<file path="config.mk">
export PLATFORM = ihp-sg13g2
export DESIGN_NAME = uart_tx_fifo
export DESIGN_NICKNAME = d
export VERILOG_FILES = /design/src/rtl/uart_tx_fifo.sv
export SDC_FILE = /design/constraint.sdc
export NUM_CORES = 1
export LEC_CHECK = 0
export BUFFER_PORTS_ARGS = -buffer_cell sg13g2_buf_2
export CAP_MARGIN = 20
export CORE_MARGIN = 22
export CORE_UTILIZATION = 25
export DETAILED_ROUTE_END_ITERATION = 6
export PLACE_DENSITY = 0.46
export REMOVE_ABC_BUFFERS = 1
export SLEW_MARGIN = 30
export SYNTH_ARGS = -nofsm -noshare
export SYNTH_HDL_FRONTEND = slang
export SYNTH_SLANG_ARGS = --single-unit
</file>
<file path="constraint.sdc">
create_clock -name clk -period 2.3 [get_ports clk]
set_clock_uncertainty 0.15 [all_clocks]
set_input_delay 0 -clock clk [delete_from_list [all_inputs] [get_ports clk]]
set_output_delay 0 -clock clk [all_outputs]
set_load 0.02 [all_outputs]
</file>
<file path="src/rtl/uart_tx_fifo.sv">
// uart_tx_fifo: buffered UART transmitter with internal baud divider.
// Define UART_TX_PARITY_EN to insert a parity bit after the data bits.
module uart_tx_fifo #(
    parameter int DATA_BITS    = 8,
    parameter int CLKS_PER_BIT = 16,
    parameter int STOP_BITS    = 1,
    parameter int FIFO_DEPTH   = 4
) (
    input  logic                 clk,
    input  logic                 rst_n,
    input  logic                 wr_enb,
    input  logic [DATA_BITS-1:0] data_in,
    input  logic                 parity_odd,
    output logic                 tx,
    output logic                 busy,
    output logic                 full,
    output logic                 overflow
);

    localparam int AW = (FIFO_DEPTH > 1) ? $clog2(FIFO_DEPTH) : 1;
    localparam int CW = AW + 1;
    localparam int BW = (CLKS_PER_BIT > 1) ? $clog2(CLKS_PER_BIT) : 1;

    localparam logic [BW-1:0] BAUD_LAST = BW'(CLKS_PER_BIT - 1);
    localparam logic [3:0]    DATA_LAST = 4'(DATA_BITS - 1);
    localparam logic [3:0]    STOP_LAST = 4'(STOP_BITS - 1);
    localparam logic [CW-1:0] DEPTH_C   = CW'(FIFO_DEPTH);

    typedef enum logic [2:0] {
        S_IDLE   = 3'd0,
        S_START  = 3'd1,
        S_DATA   = 3'd2,
`ifdef UART_TX_PARITY_EN
        S_PARITY = 3'd3,
`endif
        S_STOP   = 3'd4
    } state_t;

    state_t state;
    state_t state_nxt;

    logic [DATA_BITS-1:0] mem [FIFO_DEPTH];
    logic [AW-1:0]        wr_ptr;
    logic [AW-1:0]        rd_ptr;
    logic [CW-1:0]        count;
    logic [CW-1:0]        count_nxt;
    logic                 push;
    logic                 pop;
    logic                 fifo_empty;

    logic [BW-1:0]        baud;
    logic                 baud_end;
    logic [3:0]           bit_cnt;
    logic [DATA_BITS-1:0] shreg;
    logic                 tx_nxt;

`ifdef UART_TX_PARITY_EN
    logic                 par_bit;
`else
    logic                 unused_parity;
    assign unused_parity = parity_odd;
`endif

    // full is a register, so a write is judged against the pre-pop state
    assign push       = wr_enb && !full;
    assign fifo_empty = (count == '0);
    assign count_nxt  = count + CW'(push) - CW'(pop);
    assign baud_end   = (baud == BAUD_LAST);
    assign busy       = (state != S_IDLE) || !fifo_empty;

    // FIFO pointers, occupancy and the registered full/overflow flags
    always_ff @(posedge clk or negedge rst_n) begin
        if (!rst_n) begin
            wr_ptr   <= '0;
            rd_ptr   <= '0;
            count    <= '0;
            full     <= 1'b0;
            overflow <= 1'b0;
        end else begin
            if (push) wr_ptr <= wr_ptr + 1'b1;
            if (pop)  rd_ptr <= rd_ptr + 1'b1;
            count    <= count_nxt;
            full     <= (count_nxt == DEPTH_C);
            overflow <= wr_enb && full;
        end
    end

    // FIFO storage; contents are don't-care while the count is zero
    always_ff @(posedge clk) begin
        if (push) mem[wr_ptr] <= data_in;
    end

    // frame state register
    always_ff @(posedge clk or negedge rst_n) begin
        if (!rst_n) state <= S_IDLE;
        else        state <= state_nxt;
    end

    // frame sequencing: advance one state per completed bit period
    always_comb begin
        state_nxt = state;
        unique case (state)
            S_IDLE: begin
                if (!fifo_empty) state_nxt = S_START;
            end
            S_START: begin
                if (baud_end) state_nxt = S_DATA;
            end
            S_DATA: begin
                if (baud_end && bit_cnt == DATA_LAST) begin
`ifdef UART_TX_PARITY_EN
                    state_nxt = S_PARITY;
`else
                    state_nxt = S_STOP;
`endif
                end
            end
`ifdef UART_TX_PARITY_EN
            S_PARITY: begin
                if (baud_end) state_nxt = S_STOP;
            end
`endif
            S_STOP: begin
                if (baud_end && bit_cnt == STOP_LAST) begin
                    state_nxt = fifo_empty ? S_IDLE : S_START;
                end
            end
            default: state_nxt = S_IDLE;
        endcase
    end

    // pop and the next line level; STOP chains straight into START
    always_comb begin
        pop    = 1'b0;
        tx_nxt = tx;
        unique case (state)
            S_IDLE: begin
                tx_nxt = 1'b1;
                if (!fifo_empty) begin
                    pop    = 1'b1;
                    tx_nxt = 1'b0;
                end
            end
            S_START: begin
                if (baud_end) tx_nxt = shreg[0];
            end
            S_DATA: begin
                if (baud_end) begin
                    if (bit_cnt == DATA_LAST) begin
`ifdef UART_TX_PARITY_EN
                        tx_nxt = par_bit;
`else
                        tx_nxt = 1'b1;
`endif
                    end else begin
                        tx_nxt = shreg[1];
                    end
                end
            end
`ifdef UART_TX_PARITY_EN
            S_PARITY: begin
                if (baud_end) tx_nxt = 1'b1;
            end
`endif
            S_STOP: begin
                tx_nxt = 1'b1;
                if (baud_end && bit_cnt == STOP_LAST && !fifo_empty) begin
                    pop    = 1'b1;
                    tx_nxt = 1'b0;
                end
            end
            default: tx_nxt = 1'b1;
        endcase
    end

    // baud divider, bit counter, shift register and the tx flop
    always_ff @(posedge clk or negedge rst_n) begin
        if (!rst_n) begin
            tx      <= 1'b1;
            baud    <= '0;
            bit_cnt <= '0;
            shreg   <= '0;
        end else begin
            tx <= tx_nxt;
            if (pop) begin
                baud  <= '0;
                shreg <= mem[rd_ptr];
            end else begin
                if (state != S_IDLE) baud <= baud_end ? '0 : baud + 1'b1;
                if (state == S_DATA && baud_end) shreg <= shreg >> 1;
            end
            if (pop || state != state_nxt) bit_cnt <= '0;
            else if (baud_end)             bit_cnt <= bit_cnt + 1'b1;
        end
    end

`ifdef UART_TX_PARITY_EN
    // parity of the popped word, frozen for the whole frame
    always_ff @(posedge clk or negedge rst_n) begin
        if (!rst_n)   par_bit <= 1'b0;
        else if (pop) par_bit <= (^mem[rd_ptr]) ^ parity_odd;
    end
`endif

endmodule

</file>
* After elaboration in Yosys (flattened, before gate mapping) *
Memory sizes are Yosys's and may differ from the RTL's.
Index checks and enable logic that the tools add are counted.

storage, ports and cells
  register bits = 29
  bits in writable memories = 32
  bits of input ports = 12
  word-level logic and storage cells = 68
  memories = 1

cells by class
  $add $sub $neg = 6
  equal/unequal tests = 9
  muxes and demuxes = 24
  reduce and logical (&&, ||, !) cells = 18

memories
  name  words  bits a word  rd ports  clocked after memory_dff  write ports  RTL line  RTL
  mem   4      8            1         0                         1            42        logic [DATA_BITS-1:0] mem [FIFO_DEPTH];

operators with widths
  cell                                                                    number
  4-bit two-way mux                                                       5
  8-bit two-way mux                                                       2
  3-bit two-way mux                                                       4
  3-bit one-hot mux with 4 select lines                                   1
  1-bit two-way mux                                                       10
  4-bit by 1-bit adder with 4-bit output (second input constant)          2
  3-bit equality test (second input constant)                             2
  1-bit logical AND                                                       6
  3-bit zero test                                                         2
  2-bit nonzero test                                                      3
  2-bit by 1-bit adder with 2-bit output (second input constant)          2
  4-bit by 3-bit equality test with 1-bit output (second input constant)  1
  4-bit equality test (second input constant)                             1
  4-bit zero test                                                         1
  2-bit != test (second input constant)                                   2
  1-bit one-hot mux with 4 select lines                                   1
  3-bit by 1-bit adder with 3-bit output                                  1
  3-bit by 1-bit equality test with 1-bit output (second input constant)  1
  3-bit by 2-bit equality test with 1-bit output (second input constant)  1
  3-bit != test                                                           1
  3-bit nonzero test                                                      1
  3-bit by 1-bit subtractor with 3-bit output                             1
  1-bit zero test                                                         2
  1-bit logical OR                                                        2
  2 further kinds                                                         2

* Depth between registers and ports, before layout *
Gate-level depths: netlist (run 1).

  word-level depth = 7
  depth in mapped cells = 7
  mapped depth without buffers = 5

* Worst setup path after synthesis (run 1) *
No wires, ideal clock.

  path type = register -> register
  from = register baud[0]
  to = register count[1]
  library setup time = 0.127 ns
  arrival time = 1.003 ns
  data required time = 2.023 ns
  slack = 1.019 ns
  cell stages (with the launch flop) = 7
  path buffers = 1
  period minus slack after synthesis = 1.281 ns
  cell sequence = dfrbpq_1 nand4_1 o21ai_1 buf_4 nand4_1 or2_1 a22oi_1

between the ends
  cells in the longest elaborated chain, start to end = 6

RTL lines
  element                                      RTL line  RTL
  from (decl)                                  51        logic [BW-1:0] baud;
  from (signal assigned)                       189       if (state != S_IDLE) baud <= baud_end ? '0 : baud + 1'b1;
  4-bit equality test                          68        assign baud_end = (baud == BAUD_LAST);
  1-bit logical AND (2 in series)              167       if (baud_end && bit_cnt == STOP_LAST && !fifo_empty) begin
  1-bit two-way mux                            167
  1-bit one-hot mux with 2 select lines        136       unique case (state)
  3-bit by 1-bit subtractor with 3-bit output  67        assign count_nxt = count + CW'(push) - CW'(pop);
  net count_nxt[1]                             46        logic [CW-1:0] count_nxt;
  to (signal assigned)                         82        count <= count_nxt;
  to (decl)                                    45        logic [CW-1:0] count;

The timed path passes the listed nets, and every way through them passes these cells.
A chain may end at the register's enable or synchronous reset.

* Worst setup path in the final report (run 1) *
  from = register baud[0]
  to = register rd_ptr[1]

between the ends
  cells in the longest elaborated chain, start to end = 5

RTL lines
  element                                RTL line  RTL
  4-bit equality test                    68
  1-bit logical AND (2 in series)        167
  1-bit two-way mux                      167
  1-bit one-hot mux with 2 select lines  136
  to (signal assigned)                   81        if (pop) rd_ptr <= rd_ptr + 1'b1;
  to (decl)                              44        logic [AW-1:0] rd_ptr;

No other way between the ends.

==> results of run 1 <==
stage by stage:
| step | cells | total power, mW | hold WS [ns] |
|---|---|---|---|
| 5_1_grt | 327 | 4.93 | 0.100 |
| 6_report | 327 | 4.69 | 0.102 |
| 2_1_floorplan | 272 | 3.03 | -0.0635 |
| 3_3_place_gp | 297 | 3.28 | 0.0202 |
| 3_5_place_dp | 297 | 3.29 | 0.0211 |
| 4_1_cts | 327 | 4.76 | 0.0860 |
cells by family (layout without fill, tap and decap cells):
group	count (synthesis)	count (layout)	share of synthesized area
buffers and inverters	19	66	0.0261
and+or+nand+nor	78	78	0.138
AOI/OAI and AO/OA	39	39	0.0703
DFF	61	61	0.565
xor gates and xnor gates	10	10	0.0275
muxes	41	41	0.171
other	1	32	0.00137
metal layers:
layer / global-route usage / share of wire / up-vias
Metal3: 0.0584 / 0.46 / 8
Metal4: 0 / 0.0022 / 0
Metal5: 0 / 0 / -
Metal2: 0.0773 / 0.54 / 838
Metal1: - / - / 1058
synth_stat cells, drive strengths merged, types with 6 or more instances:
cell type / count
inv: 11
o21ai: 11
buf: 8
nor2: 22
mux4: 8
a21oi: 21
dfrbpq: 61
xnor2: 8
nor3: 6
nand2: 13
mux2: 33
nor2b: 9
state kept, by name, indices dropped and copies added, names as in the netlist:
signal	count
tx	1
rd_ptr	2
bit_cnt	4
full	1
shreg	8
overflow	1
count	3
baud	4
state	3
wr_ptr	2
mem	32
layout make-up:
cell class              count  share of cell area
multi-input cells         168               0.328
flip-flops and latches     61               0.455
repair buffers             35              0.0564
clock inverters             3             0.00249
tie cells                  32              0.0354
inverters                  11             0.00912
clock buffers              17               0.114
worst max-delay path: stages (launching register included):
cell and delay, ns:
dfrbpq_1 0.25, nand4_1 0.24, o21ai_1 0.19, buf_1 0.20, and2_1 0.23, nand2_1 0.10
xnor2_1 0.11
report_power, final:
| part | internal [mW] | switching [mW] | total, mW |
|---|---|---|---|
| logic | 0.572 | 0.389 | 0.961 |
| clock network | 1.04 | 0.387 | 1.43 |
| registers | 2.10 | 0.204 | 2.30 |
| total | 3.71 | 0.980 | 4.69 |
worst min-delay path by stage:
stage	end	slack, ns	depth (start not counted)
finish	overflow	0.10	3
global placement	overflow	0.02	2
CTS	overflow	0.09	3
floorplan	overflow	-0.06	1
detailed placement	overflow	0.02	2
global route	overflow	0.10	3
layout by cell type, fill, tap and decap left out, drive strengths merged, types with 5 or more instances in the layout:
master and count:
or2 5, dfrbpq 61, nand2 13, nor2 22
xnor2 8, dlygate4sd3 10, nand4 5, nor2b 9
buf 42, mux2 33, mux4 8, nor3 6
o21ai 11, inv 14, a21oi 21, nand3 5
tiehi 32
==> results.toml, run 1 <==
[outcome]
status = "finished with violations"
violations = "fanout limit"

[layout]
multi_input_area_um2 = 2150
fillers = 1338
design_area_um2 = 6570
syn_to_final_growth_pct = 24.3
antenna_cells = 0
final_nets = 338
drive_above_1_share = 0.122
seq_area_um2 = 2990
finish.utilization = 0.315

[die]
core_um2 = 20800
initial_core_util = 0.254
die_w_um = 189
ioPinCount = 16
dieArea_um2 = 35900
tap_cells = 0
placementRows = 38
dieHeight_um = 189

[critical_path]
setup.worst_path.end = "rd_ptr[1]"
reg2reg_to = "rd_ptr[1]"
crit_start = "baud[0]"
criticalPathCategory = "flop to flop"
rrSetupSlack_ns = 0.69
cp-end-kind = "flop"
worst_ep_required_time_ns = 2.31
timing.rr.start = "baud[0]"
cp-start-kind = "flop"
arrival_ns = 1.62
reg2regPathDepth = 6
crit_fanout = 8

[routing]
drc = 0
dr_wl_metal4_um = 18
wl_metal2_um = 4390
wl_um = 8120
via_count = 1904
wl_metal3_um = 3710
via_per_inst = 5.82
ant_nets = 0
wire_per_inst_um = 24.8
drt_iter0_markers = 73
dr.pass1.iters = 4

[timing]
rsz0062_at_grt = "false"
fmax_ghz = 0.621
finalHoldViolCount = 0
setup_viol = 0
fin_tns_setup_ns = 0
fin_crit_sh = 0.700
period_needed_ns = 1.61
tightest_slew_ns = 0.471
slew_viol_final = 0
drv_fanout = 1
finalWorstSetupSlack_ns = 0.691
slew_headroom = 0.812

[global_routing]
grt_pass1_vias = 2098
track_usage = 0.0334
grt_overflow = 0
antenna_found_initial = 0
grt_max_degree = 17
grt_pass1_wl_um = 13300

[clock_tree]
cts_hold_buf = 10
clock_latency_ns = 0.29
htreeDepth = 4
cts.repair.resized = 0
clock_path_buffers = 2
clock_sinks = 61
cts_tree = "built"
post-cts-setup-buffers = 0
root_buffer = "buf_8"
cts_inserted_buffers = 17
cts.clk_slew.worst_paths_ns = 0.03

[placement]
portBuffers = 14
gp_congestion = 0.471
dp_slack_ns = 0.691
place_area_um2 = 5640
hpwl_um = 5780

[synth]
synth.avg_cell_area_um2 = 21.2
syn-cell-area_um2 = 5290
syn_inst = 249
ys_ff_latch = 61
synth.area.top_cells = "dfrbpq_1 57%, mux2_1 11%, mux4_1 5.8%, a21oi_1 3.6%, nor2_1 2.6%"
synth-seq-area-share = 0.565
yosysWarnings = 1
synth_top_area_cell = "dfrbpq_1"
yosysTopAreaCellShare = 0.565
yosysUniqueCellTypes = 32
synthFlopType = "dfrbpq_1"

[power_and_ir_drop]
leakage_nw = 936
p_per_area_nw_per_um2 = 715
peakVddDrop_uv = 2840

[job]
maxCapViolations = 0

[hold_path]
hp-class = "input pin to flop"
hp-start = "wr_enb"
(Power assumes the default switching activity.)
==> run 2: changes to the inputs <==
clock period = 1.7 ns   (was 2.3 ns; I/O delays follow)
==> run 2 against run 1 <==
Net effect:
- the run still ends with fanout limit unresolved
- sequential share of layout area decreased by 0.30 points
- routed wire length down 1.2%
- highest routed layer unchanged
- largest cell class unchanged
- first-iteration DRC count increased by 2.7%
- die area is the same
- hold slack got worse by 0.0022 ns
- non-clock buffer count increased by 5
- clock-buffer cell count did not move
- global-route usage down 0.071 points
- combinational power is 38% higher
- register-to-register slack worse by 0.44 ns
- total power grew 36%
==> results.toml, run 2 (synthesized netlist as in run 1, its figures left out) <==
[placement]
gp_congestion = 0.471
dp_slack_ns = 0.266
dp.cells = 302
hpwl_um = 5660
portBuffers = 14
place_area_um2 = 5680

[clock_tree]
htreeDepth = 4
post-cts-setup-buffers = 0
cts.clk_slew.worst_paths_ns = 0.03
clock_sinks = 61
cts_inserted_buffers = 17
clock_path_buffers = 2
root_buffer = "buf_8"
cts_tree = "built"
clock_latency_ns = 0.29

[timing]
finalHoldViolCount = 0
fin_crit_sh = 0.852
slew_headroom = 0.879
setup_viol = 0
period_needed_ns = 1.45
rsz0062_at_grt = "false"
tightest_slew_ns = 0.305
slew_viol_final = 0
fin_tns_setup_ns = 0
fmax_ghz = 0.690
drv_fanout = 1
finalWorstSetupSlack_ns = 0.251

[global_routing]
antenna_found_initial = 0
track_usage = 0.0327
grt_overflow = 0
grt_pass1_vias = 2123
grt_pass1_wl_um = 13000
grt_max_degree = 17

[critical_path]
cp-start-kind = "flop"
reg2regPathDepth = 7
reg2reg_to = "full"
crit_fanout = 7
arrival_ns = 1.46
cp-end-kind = "flop"
crit_start = "baud[1]"
criticalPathCategory = "flop to flop"
worst_ep_required_time_ns = 1.71
setup.worst_path.end = "full"
timing.rr.start = "baud[1]"
rrSetupSlack_ns = 0.25

[layout]
syn_to_final_growth_pct = 25.1
drive_above_1_share = 0.133
final_nets = 343
design_area_um2 = 6610
layout_common_cells = "61 x dfrbpq_1, 33 x mux2_1, 32 x tiehi"
antenna_cells = 0
largest_register_ffs = 32
final_cells = 332
mostFrequentLayoutCell = "dfrbpq_1"
top_regs = "mem (32), shreg (8)"
regMostFlops = "mem"
fillers = 1335

[routing]
dr.pass1.iters = 4
drt_iter0_markers = 75
top_layer = "Metal4"
via_count = 1925
via_per_inst = 5.80
wl_um = 8020
dr_wl_metal4_um = 14
wl_metal3_um = 3780
ant_nets = 0
drc = 0
wl_metal2_um = 4220
wire_per_inst_um = 24.2

[hold_path]
hp-class = "input pin to flop"

[power_and_ir_drop]
p_per_area_nw_per_um2 = 963
power.total_mw = 6.37
peakVddDrop_uv = 13600
leakage_nw = 935

[die]
placementRows = 38
die_w_um = 189
dieArea_um2 = 35900
tap_cells = 0
core_um2 = 20800
dieHeight_um = 189
ioPinCount = 16
initial_core_util = 0.254

[outcome]
status = "finished with violations"
violations = "fanout limit"

[job]
maxCapViolations = 0
[run 2: per-layer routing]
metal   GRT usage  vias to the layer above
Metal1          -                     1070
Metal2     0.0759                      853
Metal3     0.0569                        2
Metal4          0                        0
Metal5          0                        -
[run 2: worst min-delay path by stage]
stage               startpoint       end  cells after the start
floorplan               wr_enb  overflow                      1
global placement        wr_enb  overflow                      2
detailed placement      wr_enb  overflow                      2
CTS                     wr_enb  overflow                      3
global route            wr_enb  overflow                      3
finish                  wr_enb  overflow                      3
[run 2: timing repair]
| item | 4_1_cts | 5_1_grt |
|---|---|---|
| endpoints found under the setup margin | 0 | 0 |
| hold endpoints to repair | 43 | 0 |
| gates resized for setup | 0 | 0 |
| hold buffers | 10 | 0 |
[run 2: worst max-delay path, cell delays in order, from the launching register on]
cell and delay [ns]:
dfrbpq_1 0.25, nand4_1 0.19, o21ai_1 0.12, buf_1 0.16, buf_1 0.12, nand3_1 0.11, or4_1 0.17, nand3_1 0.05
[run 2: cell type report]
class                   count  area, um^2  area share
flip-flops and latches     61        2990       0.452
multi-input cells         168        2150       0.325
clock buffers              17         749       0.113
repair buffers             40         414      0.0626
tie cells                  32         232      0.0351
inverters                  11        59.9     0.00906
clock inverters             3        16.3     0.00247
[run 2: metrics by stage]
step	utilization	hold slack, ns
6_report	0.318	0.100
5_1_grt	0.318	0.0915
4_1_cts	0.318	0.0921
3_5_place_dp	0.273	0.0217
3_3_place_gp	0.273	0.0205
2_1_floorplan	-	-0.0635
[run 2: power breakdown]
part	internal [mW]	total (mW)	switching (mW)
combinational	0.786	1.33	0.542
sequential	2.84	3.10	0.264
clock	1.41	1.93	0.524
total	5.03	6.37	1.33
==> run 3: changes to the inputs <==
CORE_ASPECT_RATIO = 0.8   (was default)
==> run 3 against run 2 <==
Net effect:
- the run still ends with fanout limit unresolved
- worst setup slack worse by 0.018 ns
- flip-flop and latch count unchanged
- cell area about the same
- critical path depth fell by 1
- final cell count is the same
- routed wire length is 2.1% higher
- total power is 0.31% higher
- register-to-register slack got worse by 0.02 ns
- largest power group unchanged
==> results.toml, run 3 (synthesized netlist as in run 1, its figures left out) <==
[outcome]
status = "finished with violations"
violations = "fanout limit"

[power_and_ir_drop]
switching_share = 0.212
leakage_nw = 934
power.switching_mw = 1.35
clkPwrFrac = 0.304
seqPwrFrac = 0.489
power.total_mw = 6.39
p_per_area_nw_per_um2 = 966
p_int_mw = 5.03
combPwrFrac = 0.207
peakVddDrop_uv = 10400

[hold_path]
hp-class = "input pin to flop"

[routing]
wl_metal2_um = 4310
dr.pass1.iters = 4
via_count = 1936
wl_um = 8190
wire_per_inst_um = 24.7
drc = 0
ant_nets = 0
drt_iter0_markers = 55
via_per_inst = 5.83
dr_wl_metal4_um = 25
wl_metal3_um = 3860

[layout]
antenna_cells = 0
regMostFlops = "mem"
drive_above_1_share = 0.127
mostFrequentLayoutCell = "dfrbpq_1"
top_regs = "mem (32), shreg (8)"
layout_common_cells = "61 x dfrbpq_1, 33 x mux2_1, 32 x tiehi"
largest_register_ffs = 32
final_nets = 343
syn_to_final_growth_pct = 25.0

[timing]
tightest_slew_ns = 0.308
slew_viol_final = 0
fmax_ghz = 0.681
slew_headroom = 0.877
fin_tns_setup_ns = 0
fin_crit_sh = 0.863
drv_fanout = 1
setup_viol = 0
rsz0062_at_grt = "false"
finalHoldViolCount = 0
period_needed_ns = 1.47

[global_routing]
track_usage = 0.0341
grt_pass1_wl_um = 13600
grt_pass1_vias = 2149
antenna_found_initial = 0
grt_max_degree = 17
grt_overflow = 0

[die]
placementRows = 34
dieArea_um2 = 36000
tap_cells = 0
ioPinCount = 16
dieHeight_um = 174
core_um2 = 20900
initial_core_util = 0.253
die_w_um = 207

[clock_tree]
cts.clk_slew.worst_paths_ns = 0.03
cts_hold_buf = 10
clock_sinks = 61
cts_inserted_buffers = 17
clock_path_buffers = 2
clock_latency_ns = 0.29
cts.repair.resized = 0
root_buffer = "buf_8"
post-cts-setup-buffers = 0
htreeDepth = 4
cts_tree = "built"

[job]
maxCapViolations = 0

[critical_path]
arrival_ns = 1.48
crit_fanout = 7
cp-end-kind = "flop"
worst_ep_required_time_ns = 1.71
criticalPathCategory = "flop to flop"
cp-start-kind = "flop"

[placement]
gp_congestion = 0.462
portBuffers = 14
hpwl_um = 5830
[run 3: power by group through the flow]
stage	clock network [mW]	logic (mW)	registers [mW]
3_5_place_dp	0	1.32	3.15
4_1_cts	1.98	1.35	3.13
3_3_place_gp	0	1.31	3.15
2_1_floorplan	0	1.00	3.10
6_report	1.94	1.32	3.12
5_1_grt	2.04	1.48	3.19
[run 3: cell type report]
type	count	area, um^2
Fill cell	1352	14200
Sequential cell	61	2990
Multi-Input combinational cell	168	2150
Clock buffer	17	749
Timing Repair Buffer	40	410
Tie cell	32	232
Inverter	11	59.9
Clock inverter	3	16.3
[run 3: per-layer routing]
metal   part of all wire  GRT usage  vias up
Metal2              0.53     0.0792      862
Metal5                 0          0        -
Metal4            0.0031          0        0
Metal3              0.47     0.0590        9
Metal1                 -          -     1065
[run 3: critical path: stages (launching register included)]
cell and delay, ns:
dfrbpq_1 0.24, nand4_1 0.19, o21ai_1 0.15, buf_1 0.17
nand4_1 0.20, or2_1 0.16, a22oi_1 0.08
[run 3: worst paths after layout]
kind | slack (ns) | end | depth (start not counted) | from
setup / recovery | 0.23 | count[1] | 6 | baud[1]
hold / removal | 0.11 | overflow | 3 | wr_enb
setup reg to reg | 0.23 | count[1] | 6 | baud[1]
hold reg to reg | 0.15 | shreg[7] | 2 | shreg[7]
max in group asynchronous | 0.91 | rd_ptr[0] | 3 | rst_n
min in group asynchronous | 0.18 | tx | 2 | rst_n
[run 3: stage by stage]
step / instances / utilization / instance area, um^2 / hold slack, ns / setup WS (ns)
2_1_floorplan: 272 / - / 5430 / -0.0635 / 0.268
3_3_place_gp: 302 / 0.272 / 5680 / 0.0199 / 0.306
3_5_place_dp: 302 / 0.272 / 5680 / 0.0242 / 0.258
4_1_cts: 332 / 0.317 / 6610 / 0.0950 / 0.237
5_1_grt: 332 / 0.317 / 6610 / 0.0924 / 0.0891
6_report: 332 / 0.317 / 6610 / 0.106 / 0.232
